===== config.mk =====
export PLATFORM = asap7
export DESIGN_NAME = bit_op_unit
export DESIGN_NICKNAME = d
export VERILOG_FILES = /design/src/rtl/bit_op_unit.sv
export SDC_FILE = /design/constraint.sdc
export NUM_CORES = 1
export LEC_CHECK = 0
export BUFFER_PORTS_ARGS = -buffer_cell BUFx4_ASAP7_75t_R
export CAP_MARGIN = 20
export CORE_ASPECT_RATIO = 2
export CORE_MARGIN = 1.2
export CORE_UTILIZATION = 55
export CORNER = TC
export DETAILED_ROUTE_END_ITERATION = 8
export GPL_ROUTABILITY_DRIVEN = 0
export PLACE_DENSITY = 0.85
export SLEW_MARGIN = 20
export SYNTH_ARGS = -nofsm -noshare
export SYNTH_HDL_FRONTEND = slang
export SYNTH_SLANG_ARGS = --single-unit
export TNS_END_PERCENT = 50

===== constraint.sdc =====
# times in ps, capacitances in fF
create_clock -name clk -period 590 [get_ports clk]
set_input_delay 177 -clock clk [delete_from_list [all_inputs] [get_ports clk]]
set_output_delay 177 -clock clk [all_outputs]
set_load 5 [all_outputs]

===== src/rtl/bit_op_unit.sv =====
// Sequential bit-manipulation unit: single-bit write/set/clear/toggle/test and
// multi-cycle range write/toggle, with valid/ready handshakes on both sides.
module bit_op_unit #(
  parameter int WIDTH = 16,
  parameter int IDXW  = $clog2(WIDTH)
) (
  input  logic             clk,
  input  logic             rst_n,
  input  logic             in_valid,
  output logic             in_ready,
  input  logic [2:0]       op,
  input  logic [WIDTH-1:0] a,
  input  logic [IDXW-1:0]  bs,
  input  logic [IDXW-1:0]  be,
  input  logic             s,
  output logic             out_valid,
  input  logic             out_ready,
  output logic [WIDTH-1:0] f,
  output logic             z,
  output logic             err
);

  typedef enum logic [1:0] {IDLE, RUN, DONE} state_t;

  localparam logic [2:0] OP_WRITE  = 3'b000;
  localparam logic [2:0] OP_SET    = 3'b001;
  localparam logic [2:0] OP_CLR    = 3'b010;
  localparam logic [2:0] OP_TGL    = 3'b011;
  localparam logic [2:0] OP_TEST   = 3'b100;
  localparam logic [2:0] OP_WRITER = 3'b101;
  localparam logic [2:0] OP_TGLR   = 3'b110;
  localparam logic [2:0] OP_RSVD   = 3'b111;

  localparam logic [IDXW:0] WIDTH_L = (IDXW+1)'(WIDTH);

  state_t           state_reg;
  logic [WIDTH-1:0] work_reg;
  logic [WIDTH-1:0] work_next;
  logic [IDXW-1:0]  cnt_reg;
  logic [IDXW-1:0]  be_reg;
  logic             s_reg;
  logic             tgl_reg;

  logic             is_range;
  logic             illegal;
  logic [WIDTH-1:0] single_f;
  logic             single_z;
  logic             run_bit;

  assign is_range = (op == OP_WRITER) || (op == OP_TGLR);
  assign illegal  = (op == OP_RSVD) || ({1'b0, bs} >= WIDTH_L) ||
                    (is_range && (({1'b0, be} >= WIDTH_L) || (be < bs)));

  // Illegal requests fall through here too: F=A, ERR=1, Z from F.
  always_comb begin
    single_f = a;
    single_z = 1'b0;
    if (!illegal) begin
      case (op)
        OP_WRITE: single_f[bs] = s;
        OP_SET:   single_f[bs] = 1'b1;
        OP_CLR:   single_f[bs] = 1'b0;
        OP_TGL:   single_f[bs] = ~a[bs];
        default:  ;
      endcase
    end
    single_z = (single_f == '0);
    if (!illegal && (op == OP_TEST)) single_z = ~a[bs];
  end

  assign run_bit = tgl_reg ? ~work_reg[cnt_reg] : s_reg;

  genvar gi;
  generate
    for (gi = 0; gi < WIDTH; gi++) begin : g_work
      assign work_next[gi] = (cnt_reg == IDXW'(gi)) ? run_bit : work_reg[gi];
    end
  endgenerate

  // Terminate test happens before increment, so BE=WIDTH-1 never wraps.
  always_ff @(posedge clk or negedge rst_n) begin
    if (!rst_n) begin
      state_reg <= IDLE;
      in_ready  <= 1'b1;
      out_valid <= 1'b0;
      f         <= '0;
      z         <= 1'b0;
      err       <= 1'b0;
      work_reg  <= '0;
      cnt_reg   <= '0;
      be_reg    <= '0;
      s_reg     <= 1'b0;
      tgl_reg   <= 1'b0;
    end else begin
      case (state_reg)
        IDLE: begin
          if (in_valid && in_ready) begin
            in_ready <= 1'b0;
            if (is_range && !illegal) begin
              work_reg  <= a;
              cnt_reg   <= bs;
              be_reg    <= be;
              s_reg     <= s;
              tgl_reg   <= (op == OP_TGLR);
              state_reg <= RUN;
            end else begin
              f         <= single_f;
              z         <= single_z;
              err       <= illegal;
              out_valid <= 1'b1;
              state_reg <= DONE;
            end
          end
        end
        RUN: begin
          work_reg <= work_next;
          if (cnt_reg == be_reg) begin
            f         <= work_next;
            z         <= (work_next == '0);
            err       <= 1'b0;
            out_valid <= 1'b1;
            state_reg <= DONE;
          end else begin
            cnt_reg <= cnt_reg + IDXW'(1);
          end
        end
        DONE: begin
          if (out_ready) begin
            out_valid <= 1'b0;
            in_ready  <= 1'b1;
            state_reg <= IDLE;
          end
        end
        default: state_reg <= IDLE;
      endcase
    end
  end

endmodule


==> report_table.html, run 1 <==
<table>
<tr><th>Metric</th><th>Value</th></tr>
<tr><th colspan="2">Global routing</th></tr>
<tr><td>Pin count of the biggest net entering global routing</td><td>49</td></tr>
<tr><td>Total Routing Usage GR</td><td>11.2%</td></tr>
<tr><td>Number of global-route vias before repair</td><td>5074</td></tr>
<tr><td>Global-route M3 utilization</td><td>26.6%</td></tr>
<tr><td>Wire length of the first global-routing pass</td><td>2.55 mm</td></tr>
<tr><td>Global-route layer with the greatest usage</td><td>M3</td></tr>
<tr><td>M2 GRT Util</td><td>20.2%</td></tr>
<tr><td>Remaining global-route overflow</td><td>0</td></tr>
<tr><td>Global routing usage on M4</td><td>1.57%</td></tr>
<tr><th colspan="2">Routing</th></tr>
<tr><td>Via count</td><td>5511</td></tr>
<tr><td>Antenna viol nets, final</td><td>0</td></tr>
<tr><td>Wire length per cell</td><td>2.23 um</td></tr>
<tr><td>Wire length on M3</td><td>951 um</td></tr>
<tr><td>Drc violations</td><td>0</td></tr>
<tr><td>Routed length on M4</td><td>137 um</td></tr>
<tr><td>Post-detailed-route via-to-cell ratio</td><td>7.51</td></tr>
<tr><td>Total Wirelength</td><td>1.64 mm</td></tr>
<tr><td>First-pass DRT Iterations</td><td>4</td></tr>
<tr><td>Number of violations reported at the end of detailed-routing iteration 0</td><td>155</td></tr>
<tr><td>Wire length on M2</td><td>442 um</td></tr>
<tr><th colspan="2">Floorplanning</th></tr>
<tr><td>Die area</td><td>179 um2</td></tr>
<tr><td>CORE AREA</td><td>115 um2</td></tr>
<tr><td>Std cell rows</td><td>56</td></tr>
<tr><td>Die height</td><td>17.7 um</td></tr>
<tr><td>Horizontal die dimension</td><td>10.1 um</td></tr>
<tr><td>Boundary pin count</td><td>52</td></tr>
<tr><td>Initial standard-cell utilization of the core</td><td>56.2%</td></tr>
<tr><th colspan="2">Finish</th></tr>
<tr><td>Final core utilization</td><td>64.2%</td></tr>
<tr><td>Synth-to-Final Area Change</td><td>14.4%</td></tr>
<tr><td>Number of fill cells in the layout</td><td>601</td></tr>
<tr><td>Number of diodes</td><td>0</td></tr>
<tr><td>Nets</td><td>653</td></tr>
<tr><td>Ratio of cells with drive above 1 in the final layout</td><td>31.2%</td></tr>
<tr><th colspan="2">Pwr</th></tr>
<tr><td>Internal Pwr Total</td><td>0.000374 W</td></tr>
<tr><td>Share of power burned in combinational logic</td><td>61.6%</td></tr>
<tr><td>Maximum VDD drop</td><td>2110 uV</td></tr>
<tr><td>Ratio of total power to cell area</td><td>9170 nW/um2</td></tr>
<tr><td>Fraction of power consumed by the clock network</td><td>8.3%</td></tr>
<tr><td>Sequential share of power</td><td>30.2%</td></tr>
<tr><td>Net load switching power</td><td>0.000305 W</td></tr>
<tr><td>Switching Share</td><td>44.9%</td></tr>
<tr><td>Leakage Power</td><td>53.7 nW</td></tr>
<tr><th colspan="2">Synth</th></tr>
<tr><td>Synth Flop Type</td><td>DFFASRHQNx1</td></tr>
<tr><td>Instance count of the mapped netlist</td><td>539</td></tr>
<tr><td>Count of synthesis-stage warnings from yosys</td><td>1</td></tr>
<tr><td>Most repeated cell in the gate-level netlist after synthesis</td><td>NAND2x1</td></tr>
<tr><td>Yosys top cell by area</td><td>DFFASRHQNx1</td></tr>
<tr><td>Portion of synthesized cell area occupied by the leading cell type</td><td>28.1%</td></tr>
<tr><td>Area of the mapped netlist</td><td>64.7 um2</td></tr>
<tr><td>Number of synthesized register bits</td><td>48</td></tr>
<tr><td>Unique masters post-synth</td><td>40</td></tr>
<tr><td>Top post-synthesis cells by area</td><td>DFFASRHQNx1 (28%), NAND2x1 (8.3%), AO21x1 (7.3%)</td></tr>
<tr><td>Mean post-synth cell area</td><td>0.120 um2</td></tr>
<tr><td>Part of the Yosys area used for sequential elements</td><td>28.1%</td></tr>
<tr><td>Proportion of register bits with asynchronous set or reset after synthesis</td><td>100%</td></tr>
<tr><td>Commonest cells in the synthesized netlist</td><td>NAND2x1 (61), INVx1 (55), AO21x1 (54), DFFASRHQNx1 (48), OA21x2 (43)</td></tr>
<tr><th colspan="2">Clock network</th></tr>
<tr><td>TritonCTS sink count</td><td>48</td></tr>
<tr><td>CTS resizes</td><td>0</td></tr>
<tr><td>Maximum buffer depth of the clock tree</td><td>2</td></tr>
<tr><td>H-tree levels</td><td>2</td></tr>
<tr><td>Clock tree from TritonCTS</td><td>built</td></tr>
<tr><td>Clock insertion delay at the later pin of the skew report</td><td>59 ps</td></tr>
<tr><td>CTS Hold Buffers Added</td><td>0</td></tr>
<tr><td>Post-CTS setup buffer count</td><td>0</td></tr>
<tr><td>Buffer type at the clock tree root</td><td>BUFx4</td></tr>
<tr><td>Clock buffers created by TritonCTS</td><td>5</td></tr>
<tr><td>Clock transition at the register clock pins on the worst setup and hold paths after CTS</td><td>29 ps</td></tr>
<tr><th colspan="2">Timing</th></tr>
<tr><td>Final Max Tran Viols</td><td>0</td></tr>
<tr><td>Total negative slack</td><td>0 ps</td></tr>
<tr><td>Worst rel slew slack</td><td>44.6%</td></tr>
<tr><td>Minimum period implied by the final worst setup slack</td><td>492 ps</td></tr>
<tr><td>Crit share post-route</td><td>83.3%</td></tr>
<tr><td>Hold Fails Final Rpt</td><td>0</td></tr>
<tr><td>Setup violators final</td><td>0</td></tr>
<tr><td>Unrepaired setup endpoints after global routing</td><td>false</td></tr>
<tr><td>Layout Skew</td><td>4.17 ps</td></tr>
<tr><td>Transition at the pin with the smallest max-transition slack</td><td>177 ps</td></tr>
<tr><td>Final WS setup</td><td>98.4 ps</td></tr>
<tr><td>Maximum clock rate</td><td>2.03 GHz</td></tr>
<tr><td>Hold WS</td><td>63.8 ps</td></tr>
<tr><th colspan="2">Min path</th></tr>
<tr><td>Path type of the worst min-delay path</td><td>reg -&gt; reg</td></tr>
<tr><td>Terminating pin of the worst hold path</td><td>s_reg$_DFFE_PN0P_</td></tr>
<tr><td>Worst hold path startpoint</td><td>s_reg$_DFFE_PN0P_</td></tr>
<tr><td>Depth of the worst hold-timing path</td><td>1</td></tr>
<tr><th colspan="2">Worst setup path</th></tr>
<tr><td>Category of the worst setup path capture point</td><td>register</td></tr>
<tr><td>R2r setup slk</td><td>106 ps</td></tr>
<tr><td>Start of the worst register-to-register path</td><td>cnt_reg[1]$_DFFE_PN0P_</td></tr>
<tr><td>Req. time, crit path</td><td>632 ps</td></tr>
<tr><td>Setup crit start kind</td><td>input pin</td></tr>
<tr><td>Critical path class</td><td>in -&gt; reg</td></tr>
<tr><td>Biggest fanout along the worst timing path</td><td>16</td></tr>
<tr><td>Worst R2R Path Depth</td><td>9</td></tr>
<tr><td>Critical path data arrival time</td><td>534 ps</td></tr>
<tr><td>Endpoint of the worst register-to-register path</td><td>z$_DFFE_PN0P_</td></tr>
<tr><th colspan="2">Place</th></tr>
<tr><td>Number of port buffers</td><td>51</td></tr>
<tr><td>Sum of net half-perimeters after detailed placement</td><td>1.33 mm</td></tr>
<tr><td>Worst slack at placement</td><td>42.7 ps</td></tr>
<tr><th colspan="2">Run</th></tr>
<tr><td>Max-capacitance violation count</td><td>0</td></tr>
<tr><th colspan="2">Outcome</th></tr>
<tr><td>Status</td><td>completed</td></tr>
</table>
[metal layers]
layer | vias up | share of wire [%]
M5 | 2 | 6.6
M4 | 98 | 8.4
M7 | - | 0
M6 | 0 | 0
M2 | 2945 | 27
M3 | 465 | 58
M1 | 2001 | -
[worst max-delay path, cell delays in order]
cell	delay, ps
BUFx4	31
INVx1	33
OA211x2	50
OA33x2	44
AND3x1	46
OAI22x1	34
AND4x1	35
AND4x1	30
OA21x2	22
OA31x2	27
[stage by stage]
stage / area (um2) / cells / power [W]
finish: 74.0 / 734 / 0.000678
floorplan: 66.7 / 586 / 0.000542
CTS: 74.0 / 734 / 0.000675
detailed placement: 73.1 / 726 / 0.000621
global route: 74.0 / 734 / 0.000699
global placement: 73.1 / 726 / 0.000615
[cell usage in the layout, fill, tap and decap left out, types with 13 or more instances in the layout]
cell | synthesis | final
AND3x1 | 16 | 16
DFFASRHQNx1 | 48 | 48
OAI21x1 | 17 | 17
AND4x1 | 15 | 15
AOI21x1 | 13 | 13
NOR2x1 | 32 | 32
AO21x1 | 54 | 54
INVx1 | 55 | 55
OA211x2 | 23 | 23
TIEHIx1 | 1 | 48
OR3x1 | 28 | 28
AND2x2 | 26 | 26
NAND2x1 | 61 | 61
BUFx4 | 0 | 56
OA21x2 | 43 | 43
[cells by family after synthesis]
group / after synthesis / synth area share, %
other cells: 1 / 0.0676
flops: 48 / 28.1
compound gates: 187 / 32.3
xor+xnor: 10 / 2.50
buf+inv: 92 / 8.90
simple gates: 201 / 28.1
[worst max-delay path by stage]
stage	start	endpoint	slack [ps]
floorplan	bs[1]	z$_DFFE_PN0P_	102
global placement	bs[0]	z$_DFFE_PN0P_	47
detailed placement	bs[0]	z$_DFFE_PN0P_	43
CTS	bs[0]	z$_DFFE_PN0P_	105
global route	cnt_reg[1]$_DFFE_PN0P_	z$_DFFE_PN0P_	97
finish	bs[0]	z$_DFFE_PN0P_	98
[layout make-up]
| cell class | count | area, um2 | area share (%) |
|---|---|---|---|
| tap | 112 | 3.27 | 4.42 |
| clock inverter | 2 | 0.175 | 0.237 |
| inverter | 58 | 2.58 | 3.49 |
| clock buffer | 6 | 0.685 | 0.926 |
| tie | 48 | 2.10 | 2.84 |
| timing repair buffer | 62 | 6.28 | 8.50 |
| sequential | 48 | 18.2 | 24.6 |
| multi-input combinational | 398 | 40.7 | 55.0 |
[power by group through the flow]
stage	registers, W	clock network [W]	logic, W
floorplan	0.000191	0	0.000351
global placement	0.000207	0	0.000408
detailed placement	0.000208	0	0.000413
CTS	0.000204	0.0000561	0.000415
global route	0.000208	0.0000589	0.000432
finish	0.000205	0.0000561	0.000418
No activity file was read; power rests on OpenSTA's default activity.
==> run 2: changes to the inputs <==
- clock period: 590 -> 480 ps (I/O delays scaled with it)
==> run 2 against run 1 <==
  * Utilization grew 2.3 points
  * Clock skew shrank 0.16 ps
  * First-iteration DRC count shrank 21%
  * Die area is the same
  * Wire length grew 3.2%
  * Critical endpoint unchanged
==> report_table.html, run 2 (same netlist as run 1, synthesis figures left out) <==
<table>
<tr><th>Metric</th><th>Value</th></tr>
<tr><th colspan="2">Clock network</th></tr>
<tr><td>Buffer type at the clock tree root</td><td>BUFx4</td></tr>
<tr><td>Maximum buffer depth of the clock tree</td><td>2</td></tr>
<tr><td>TritonCTS sink count</td><td>48</td></tr>
<tr><td>Clock transition at the register clock pins on the worst setup and hold paths after CTS</td><td>30 ps</td></tr>
<tr><td>CTS resizes</td><td>0</td></tr>
<tr><td>Post-CTS setup buffer count</td><td>0</td></tr>
<tr><td>H-tree levels</td><td>2</td></tr>
<tr><td>Clock buffers created by TritonCTS</td><td>5</td></tr>
<tr><td>Clock insertion delay at the later pin of the skew report</td><td>60 ps</td></tr>
<tr><td>Clock tree from TritonCTS</td><td>built</td></tr>
<tr><td>CTS Hold Buffers Added</td><td>0</td></tr>
<tr><th colspan="2">Pwr</th></tr>
<tr><td>Share of power burned in combinational logic</td><td>62.9%</td></tr>
<tr><td>Fraction of power consumed by the clock network</td><td>7.8%</td></tr>
<tr><td>Switching Share</td><td>45.2%</td></tr>
<tr><td>Maximum VDD drop</td><td>2980 uV</td></tr>
<tr><td>Leakage Power</td><td>57.8 nW</td></tr>
<tr><td>Net load switching power</td><td>0.000380 W</td></tr>
<tr><td>Sequential share of power</td><td>29.3%</td></tr>
<tr><td>Internal Pwr Total</td><td>0.000461 W</td></tr>
<tr><td>Ratio of total power to cell area</td><td>11000 nW/um2</td></tr>
<tr><th colspan="2">Timing</th></tr>
<tr><td>Total negative slack</td><td>0 ps</td></tr>
<tr><td>Worst rel slew slack</td><td>45.3%</td></tr>
<tr><td>Transition at the pin with the smallest max-transition slack</td><td>175 ps</td></tr>
<tr><td>Hold WS</td><td>58.1 ps</td></tr>
<tr><td>Setup violators final</td><td>0</td></tr>
<tr><td>Minimum period implied by the final worst setup slack</td><td>451 ps</td></tr>
<tr><td>Crit share post-route</td><td>93.9%</td></tr>
<tr><td>Final Max Tran Viols</td><td>0</td></tr>
<tr><td>Layout Skew</td><td>4.02 ps</td></tr>
<tr><td>Maximum clock rate</td><td>2.22 GHz</td></tr>
<tr><td>Hold Fails Final Rpt</td><td>0</td></tr>
<tr><td>Unrepaired setup endpoints after global routing</td><td>false</td></tr>
<tr><th colspan="2">Global routing</th></tr>
<tr><td>Total Routing Usage GR</td><td>11.6%</td></tr>
<tr><td>Wire length of the first global-routing pass</td><td>2.62 mm</td></tr>
<tr><td>Number of global-route vias before repair</td><td>5344</td></tr>
<tr><td>Pin count of the biggest net entering global routing</td><td>49</td></tr>
<tr><td>Remaining global-route overflow</td><td>0</td></tr>
<tr><th colspan="2">Finish</th></tr>
<tr><td>Most common cell after layout, fill and taps aside</td><td>NAND2x1</td></tr>
<tr><td>Most used cells in the layout excluding fill and tap cells</td><td>NAND2x1 (61), BUFx4 (56), INVx1 (55)</td></tr>
<tr><td>FF+latch area</td><td>18.2 um2</td></tr>
<tr><td>Number of fill cells in the layout</td><td>631</td></tr>
<tr><td>Synth-to-Final Area Change</td><td>18.4%</td></tr>
<tr><td>Number of diodes</td><td>0</td></tr>
<tr><td>Ratio of cells with drive above 1 in the final layout</td><td>34.4%</td></tr>
<tr><td>Nets</td><td>683</td></tr>
<tr><td>Area used by multi-input combinational logic</td><td>40.7 um2</td></tr>
<tr><th colspan="2">Place</th></tr>
<tr><td>Number of port buffers</td><td>51</td></tr>
<tr><td>Sum of net half-perimeters after detailed placement</td><td>1.40 mm</td></tr>
<tr><th colspan="2">Floorplanning</th></tr>
<tr><td>Horizontal die dimension</td><td>10.1 um</td></tr>
<tr><td>Die area</td><td>179 um2</td></tr>
<tr><td>Std cell rows</td><td>56</td></tr>
<tr><td>Boundary pin count</td><td>52</td></tr>
<tr><td>Die height</td><td>17.7 um</td></tr>
<tr><td>Initial standard-cell utilization of the core</td><td>56.2%</td></tr>
<tr><td>CORE AREA</td><td>115 um2</td></tr>
<tr><th colspan="2">Routing</th></tr>
<tr><td>Drc violations</td><td>0</td></tr>
<tr><td>Antenna viol nets, final</td><td>0</td></tr>
<tr><td>Post-detailed-route via-to-cell ratio</td><td>7.40</td></tr>
<tr><td>Via count</td><td>5651</td></tr>
<tr><td>Wire length per cell</td><td>2.22 um</td></tr>
<tr><td>Total Wirelength</td><td>1.69 mm</td></tr>
<tr><td>First-pass DRT Iterations</td><td>4</td></tr>
<tr><td>Number of violations reported at the end of detailed-routing iteration 0</td><td>122</td></tr>
<tr><th colspan="2">Worst setup path</th></tr>
<tr><td>Critical path class</td><td>reg -&gt; reg</td></tr>
<tr><td>R2r setup slk</td><td>29 ps</td></tr>
<tr><td>Req. time, crit path</td><td>524 ps</td></tr>
<tr><td>Critical path data arrival time</td><td>495 ps</td></tr>
<tr><td>Worst stage delay on the critical path</td><td>61 ps</td></tr>
<tr><td>Slowest-stage cell, CP</td><td>DFFASRHQNx1</td></tr>
<tr><td>Ordered list of cells on the worst path</td><td>BUFx3 -&gt; INVx1 -&gt; AO21x1 -&gt; OAI22x1 -&gt; OR4x1 -&gt; OA21x2 -&gt; AND4x1 -&gt; OA211x2 -&gt; AND5x1 -&gt; OA31x2</td></tr>
<tr><td>Biggest fanout along the worst timing path</td><td>26</td></tr>
<tr><td>Category of the worst setup path capture point</td><td>register</td></tr>
<tr><td>Setup crit start kind</td><td>register</td></tr>
<tr><th colspan="2">Min path</th></tr>
<tr><td>Path type of the worst min-delay path</td><td>reg -&gt; reg</td></tr>
<tr><th colspan="2">Outcome</th></tr>
<tr><td>Status</td><td>completed</td></tr>
<tr><th colspan="2">Run</th></tr>
<tr><td>Max-capacitance violation count</td><td>0</td></tr>
</table>
==> run 2: cell types whose count changed in the layout (fill, tap and decap cells not counted), sizes merged <==
| cell | delta |
|---|---|
| INV | +1 |
| BUF | +29 |
==> run 2: metrics by stage <==
stage / setup WS, ps / instances / power, W / instance area (um2) / utilization, %
6_report: 29.5 / 764 / 0.000841 / 76.6 / 66.5
5_1_grt: 29.0 / 764 / 0.000865 / 76.6 / 66.5
4_1_cts: 41.2 / 764 / 0.000836 / 76.6 / 66.5
3_5_place_dp: -8.20 / 756 / 0.000774 / 75.8 / 65.8
3_3_place_gp: -1.10 / 756 / 0.000765 / 75.8 / 65.8
2_1_floorplan: 24.5 / 586 / 0.000666 / 66.7 / -
==> run 2: worst max-delay path, delay by kind of cell (launching register included) <==
family,cells,cell delay [ps]
AOI/OAI and AO/OA,5,160
buffers and inverters,2,82
DFF,1,61
and+or+nand+nor,3,118
==> run 2: cell type report <==
class	count	share of cell area (%)
clock buffers	5	0.666
clock inverters	3	0.362
inverters	58	3.37
multi-input cells	398	53.1
flip-flops and latches	48	23.8
well taps	112	4.27
tie cells	48	2.74
repair buffers	92	11.7
==> run 2: final timing paths <==
kind / from / end / cells past startpoint
hold reg to reg: s_reg$_DFFE_PN0P_ / s_reg$_DFFE_PN0P_ / 1
max in group asynchronous: rst_n / in_ready$_DFFE_PN1P_ / 1
setup / recovery: cnt_reg[1]$_DFFE_PN0P_ / z$_DFFE_PN0P_ / 10
setup reg to reg: cnt_reg[1]$_DFFE_PN0P_ / z$_DFFE_PN0P_ / 10
hold / removal: s_reg$_DFFE_PN0P_ / s_reg$_DFFE_PN0P_ / 1
min in group asynchronous: rst_n / work_reg[4]$_DFFE_PN0P_ / 1
==> run 2: per-layer routing <==
layer  wire (um)  GRT usage, %  up-vias  share of wire, %
M1             -             -     2061                 -
M2           444          20.0     3019                26
M3           979          27.4      464                58
M4           141          1.55      107               8.3
M5           127          6.27        0               7.5
M6             0             0        0                 0
M7             0             0        -                 0
==> run 2: power by group through the flow <==
stage	Combinational, W	Clock (W)	Sequential, W
3_5_place_dp	0.000524	0	0.000250
3_3_place_gp	0.000517	0	0.000248
4_1_cts	0.000525	0.0000651	0.000246
2_1_floorplan	0.000431	0	0.000235
5_1_grt	0.000547	0.0000684	0.000250
6_report	0.000529	0.0000654	0.000246
==> run 3: changes to the inputs <==
==> constraint.sdc (replaced) <==
# times in ps, capacitances in fF
create_clock -name clk -period 480 [get_ports clk]
set_input_delay 72 -clock clk [delete_from_list [all_inputs] [get_ports clk]]
set_output_delay 72 -clock clk [all_outputs]
set_load 5 [all_outputs]
==> run 3 against run 2 <==
  * Register-to-register slack improved by 24 ps
  * Non-clock buffer count down 28
  * Die area is the same
  * Global-route usage shrank 0.084 points
  * Power up 0.11%
  * Combinational power down 0.8%
  * Largest power group unchanged
  * Critical path type unchanged
  * Setup slack better by 24 ps
  * Sequential power about the same
  * Critical path depth stayed put
  * Maximum frequency increased by 5.7%
  * Flip-flop and latch count is the same
==> report_table.html, run 3 (same netlist as run 1, synthesis figures left out) <==
<table>
<tr><th>Metric</th><th>Value</th></tr>
<tr><th colspan="2">Global routing</th></tr>
<tr><td>Total Routing Usage GR</td><td>11.5%</td></tr>
<tr><td>Remaining global-route overflow</td><td>0</td></tr>
<tr><td>Wire length of the first global-routing pass</td><td>2.62 mm</td></tr>
<tr><td>Number of global-route vias before repair</td><td>5250</td></tr>
<tr><td>Pin count of the biggest net entering global routing</td><td>49</td></tr>
<tr><th colspan="2">Worst setup path</th></tr>
<tr><td>Worst R2R Path Depth</td><td>10</td></tr>
<tr><td>Biggest fanout along the worst timing path</td><td>26</td></tr>
<tr><td>R2r setup slk</td><td>54 ps</td></tr>
<tr><td>Endpoint of the worst register-to-register path</td><td>z$_DFFE_PN0P_</td></tr>
<tr><td>Setup crit start kind</td><td>register</td></tr>
<tr><td>Ordered list of cells on the worst path</td><td>BUFx6f -&gt; NAND2x1 -&gt; OA211x2 -&gt; OR3x1 -&gt; AND3x1 -&gt; OA21x2 -&gt; AND4x1 -&gt; OA211x2 -&gt; AND5x1 -&gt; OA31x2</td></tr>
<tr><td>Critical path class</td><td>reg -&gt; reg</td></tr>
<tr><td>Critical Path Sink</td><td>z$_DFFE_PN0P_</td></tr>
<tr><td>Slowest-stage cell, CP</td><td>DFFASRHQNx1</td></tr>
<tr><td>WP depth</td><td>10</td></tr>
<tr><td>Most common cell on crit path</td><td>OA211x2</td></tr>
<tr><td>Category of the worst setup path capture point</td><td>register</td></tr>
<tr><td>Number of buffer and inverter stages on the critical path</td><td>1</td></tr>
<tr><td>Start of the worst register-to-register path</td><td>cnt_reg[1]$_DFFE_PN0P_</td></tr>
<tr><td>Critical path's top delay family</td><td>simple AND/OR/NAND/NOR gates</td></tr>
<tr><td>Req. time, crit path</td><td>525 ps</td></tr>
<tr><td>Worst stage delay on the critical path</td><td>65 ps</td></tr>
<tr><td>CP startpoint</td><td>cnt_reg[1]$_DFFE_PN0P_</td></tr>
<tr><td>Critical path data arrival time</td><td>471 ps</td></tr>
<tr><th colspan="2">Clock network</th></tr>
<tr><td>Clock insertion delay at the later pin of the skew report</td><td>60 ps</td></tr>
<tr><td>CTS resizes</td><td>0</td></tr>
<tr><td>CTS Hold Buffers Added</td><td>0</td></tr>
<tr><td>TritonCTS sink count</td><td>48</td></tr>
<tr><td>Clock tree from TritonCTS</td><td>built</td></tr>
<tr><td>Clock transition at the register clock pins on the worst setup and hold paths after CTS</td><td>30 ps</td></tr>
<tr><td>Maximum buffer depth of the clock tree</td><td>2</td></tr>
<tr><td>Buffer type at the clock tree root</td><td>BUFx4</td></tr>
<tr><td>Clock buffers created by TritonCTS</td><td>5</td></tr>
<tr><td>Post-CTS setup buffer count</td><td>0</td></tr>
<tr><td>H-tree levels</td><td>2</td></tr>
<tr><th colspan="2">Floorplanning</th></tr>
<tr><td>Boundary pin count</td><td>52</td></tr>
<tr><td>Std cell rows</td><td>56</td></tr>
<tr><td>Die height</td><td>17.7 um</td></tr>
<tr><td>Initial standard-cell utilization of the core</td><td>56.2%</td></tr>
<tr><td>Die area</td><td>179 um2</td></tr>
<tr><td>Horizontal die dimension</td><td>10.1 um</td></tr>
<tr><td>CORE AREA</td><td>115 um2</td></tr>
<tr><th colspan="2">Finish</th></tr>
<tr><td>Final core utilization</td><td>64.7%</td></tr>
<tr><td>Number of fill cells in the layout</td><td>625</td></tr>
<tr><td>Ratio of cells with drive above 1 in the final layout</td><td>31.4%</td></tr>
<tr><td>Nets</td><td>655</td></tr>
<tr><td>Most common cell after layout, fill and taps aside</td><td>NAND2x1</td></tr>
<tr><td>Synth-to-Final Area Change</td><td>15.1%</td></tr>
<tr><td>Most used cells in the layout excluding fill and tap cells</td><td>NAND2x1 (61), BUFx4 (56), INVx1 (55)</td></tr>
<tr><td>Number of diodes</td><td>0</td></tr>
<tr><th colspan="2">Timing</th></tr>
<tr><td>Minimum period implied by the final worst setup slack</td><td>426 ps</td></tr>
<tr><td>Final Max Tran Viols</td><td>0</td></tr>
<tr><td>Hold WS</td><td>21.6 ps</td></tr>
<tr><td>Final WS setup</td><td>53.9 ps</td></tr>
<tr><td>Worst rel slew slack</td><td>44.4%</td></tr>
<tr><td>Transition at the pin with the smallest max-transition slack</td><td>178 ps</td></tr>
<tr><td>Unrepaired setup endpoints after global routing</td><td>false</td></tr>
<tr><td>Hold Fails Final Rpt</td><td>0</td></tr>
<tr><td>Crit share post-route</td><td>88.8%</td></tr>
<tr><td>Setup violators final</td><td>0</td></tr>
<tr><td>Layout Skew</td><td>5.26 ps</td></tr>
<tr><td>Total negative slack</td><td>0 ps</td></tr>
<tr><td>Maximum clock rate</td><td>2.35 GHz</td></tr>
<tr><th colspan="2">Outcome</th></tr>
<tr><td>Status</td><td>completed</td></tr>
<tr><th colspan="2">Routing</th></tr>
<tr><td>Antenna viol nets, final</td><td>0</td></tr>
<tr><td>Via count</td><td>5482</td></tr>
<tr><td>Wire length per cell</td><td>2.28 um</td></tr>
<tr><td>Number of violations reported at the end of detailed-routing iteration 0</td><td>145</td></tr>
<tr><td>Post-detailed-route via-to-cell ratio</td><td>7.45</td></tr>
<tr><td>Total Wirelength</td><td>1.68 mm</td></tr>
<tr><td>Drc violations</td><td>0</td></tr>
<tr><td>First-pass DRT Iterations</td><td>4</td></tr>
<tr><th colspan="2">Place</th></tr>
<tr><td>Worst slack at placement</td><td>40.6 ps</td></tr>
<tr><td>Sum of net half-perimeters after detailed placement</td><td>1.35 mm</td></tr>
<tr><td>Number of port buffers</td><td>51</td></tr>
<tr><th colspan="2">Pwr</th></tr>
<tr><td>Ratio of total power to cell area</td><td>11300 nW/um2</td></tr>
<tr><td>Leakage Power</td><td>54.0 nW</td></tr>
<tr><td>Overall power of the completed layout</td><td>0.000842 W</td></tr>
<tr><td>Maximum VDD drop</td><td>3170 uV</td></tr>
<tr><th colspan="2">Min path</th></tr>
<tr><td>Path type of the worst min-delay path</td><td>in -&gt; async</td></tr>
<tr><th colspan="2">Run</th></tr>
<tr><td>Max-capacitance violation count</td><td>0</td></tr>
</table>
[run 3: cell count changes in the layout (fill, tap and decap cells not counted), sizes merged]
cell | previous run | this run
BUF | 97 | 70
INV | 61 | 59
CKINVDC | 0 | 1
[run 3: stage by stage]
step / cells / instance area [um2]
after floorplan: 586 / 66.7
after global placement: 728 / 73.3
after detailed placement: 728 / 73.3
after CTS: 736 / 74.5
after global routing: 736 / 74.5
final: 736 / 74.5
[run 3: layout make-up]
| class | count | area (um2) | share of cell area [%] |
|---|---|---|---|
| Tap cell | 112 | 3.27 | 4.39 |
| Sequential cell | 48 | 18.2 | 24.4 |
| Clock inverter | 2 | 0.408 | 0.548 |
| Inverter | 58 | 2.58 | 3.47 |
| Tie cell | 48 | 2.10 | 2.82 |
| Timing Repair Buffer | 64 | 6.52 | 8.75 |
| Clock buffer | 6 | 0.714 | 0.959 |
| Multi-Input combinational cell | 398 | 40.7 | 54.6 |
[run 3: worst reg2reg max path, delay by kind of cell, from the launching register on]
family | cells | stage delay (ps)
AO/OA/AOI/OAI | 4 | 142
buffers and inverters | 1 | 33
flip-flops | 1 | 65
AND/OR/NAND/NOR | 5 | 172
[run 3: worst min path at each step]
stage,endpoint,slack [ps]
detailed placement,s_reg$_DFFE_PN0P_,61
finish,work_reg[2]$_DFFE_PN0P_,22
CTS,out_valid$_DFFE_PN0P_,29
floorplan,in_ready$_DFFE_PN1P_,45
global route,cnt_reg[1]$_DFFE_PN0P_,24
global placement,s_reg$_DFFE_PN0P_,61
[run 3: routing by layer]
layer | vias up | GRT usage (%) | wire, um
M1 | 2005 | - | -
M2 | 2928 | 20.3 | 442
M3 | 465 | 27.8 | 993
M4 | 84 | 1.73 | 148
M5 | 0 | 4.75 | 92
M6 | 0 | 0 | 0
M7 | - | 0 | 0
[run 3: report_power, final]
group / internal, W / total (W) / switching, W
clock network: 0.0000303 / 0.0000729 / 0.0000426
registers: 0.000195 / 0.000244 / 0.0000496
logic: 0.000237 / 0.000525 / 0.000288
total: 0.000462 / 0.000842 / 0.000380
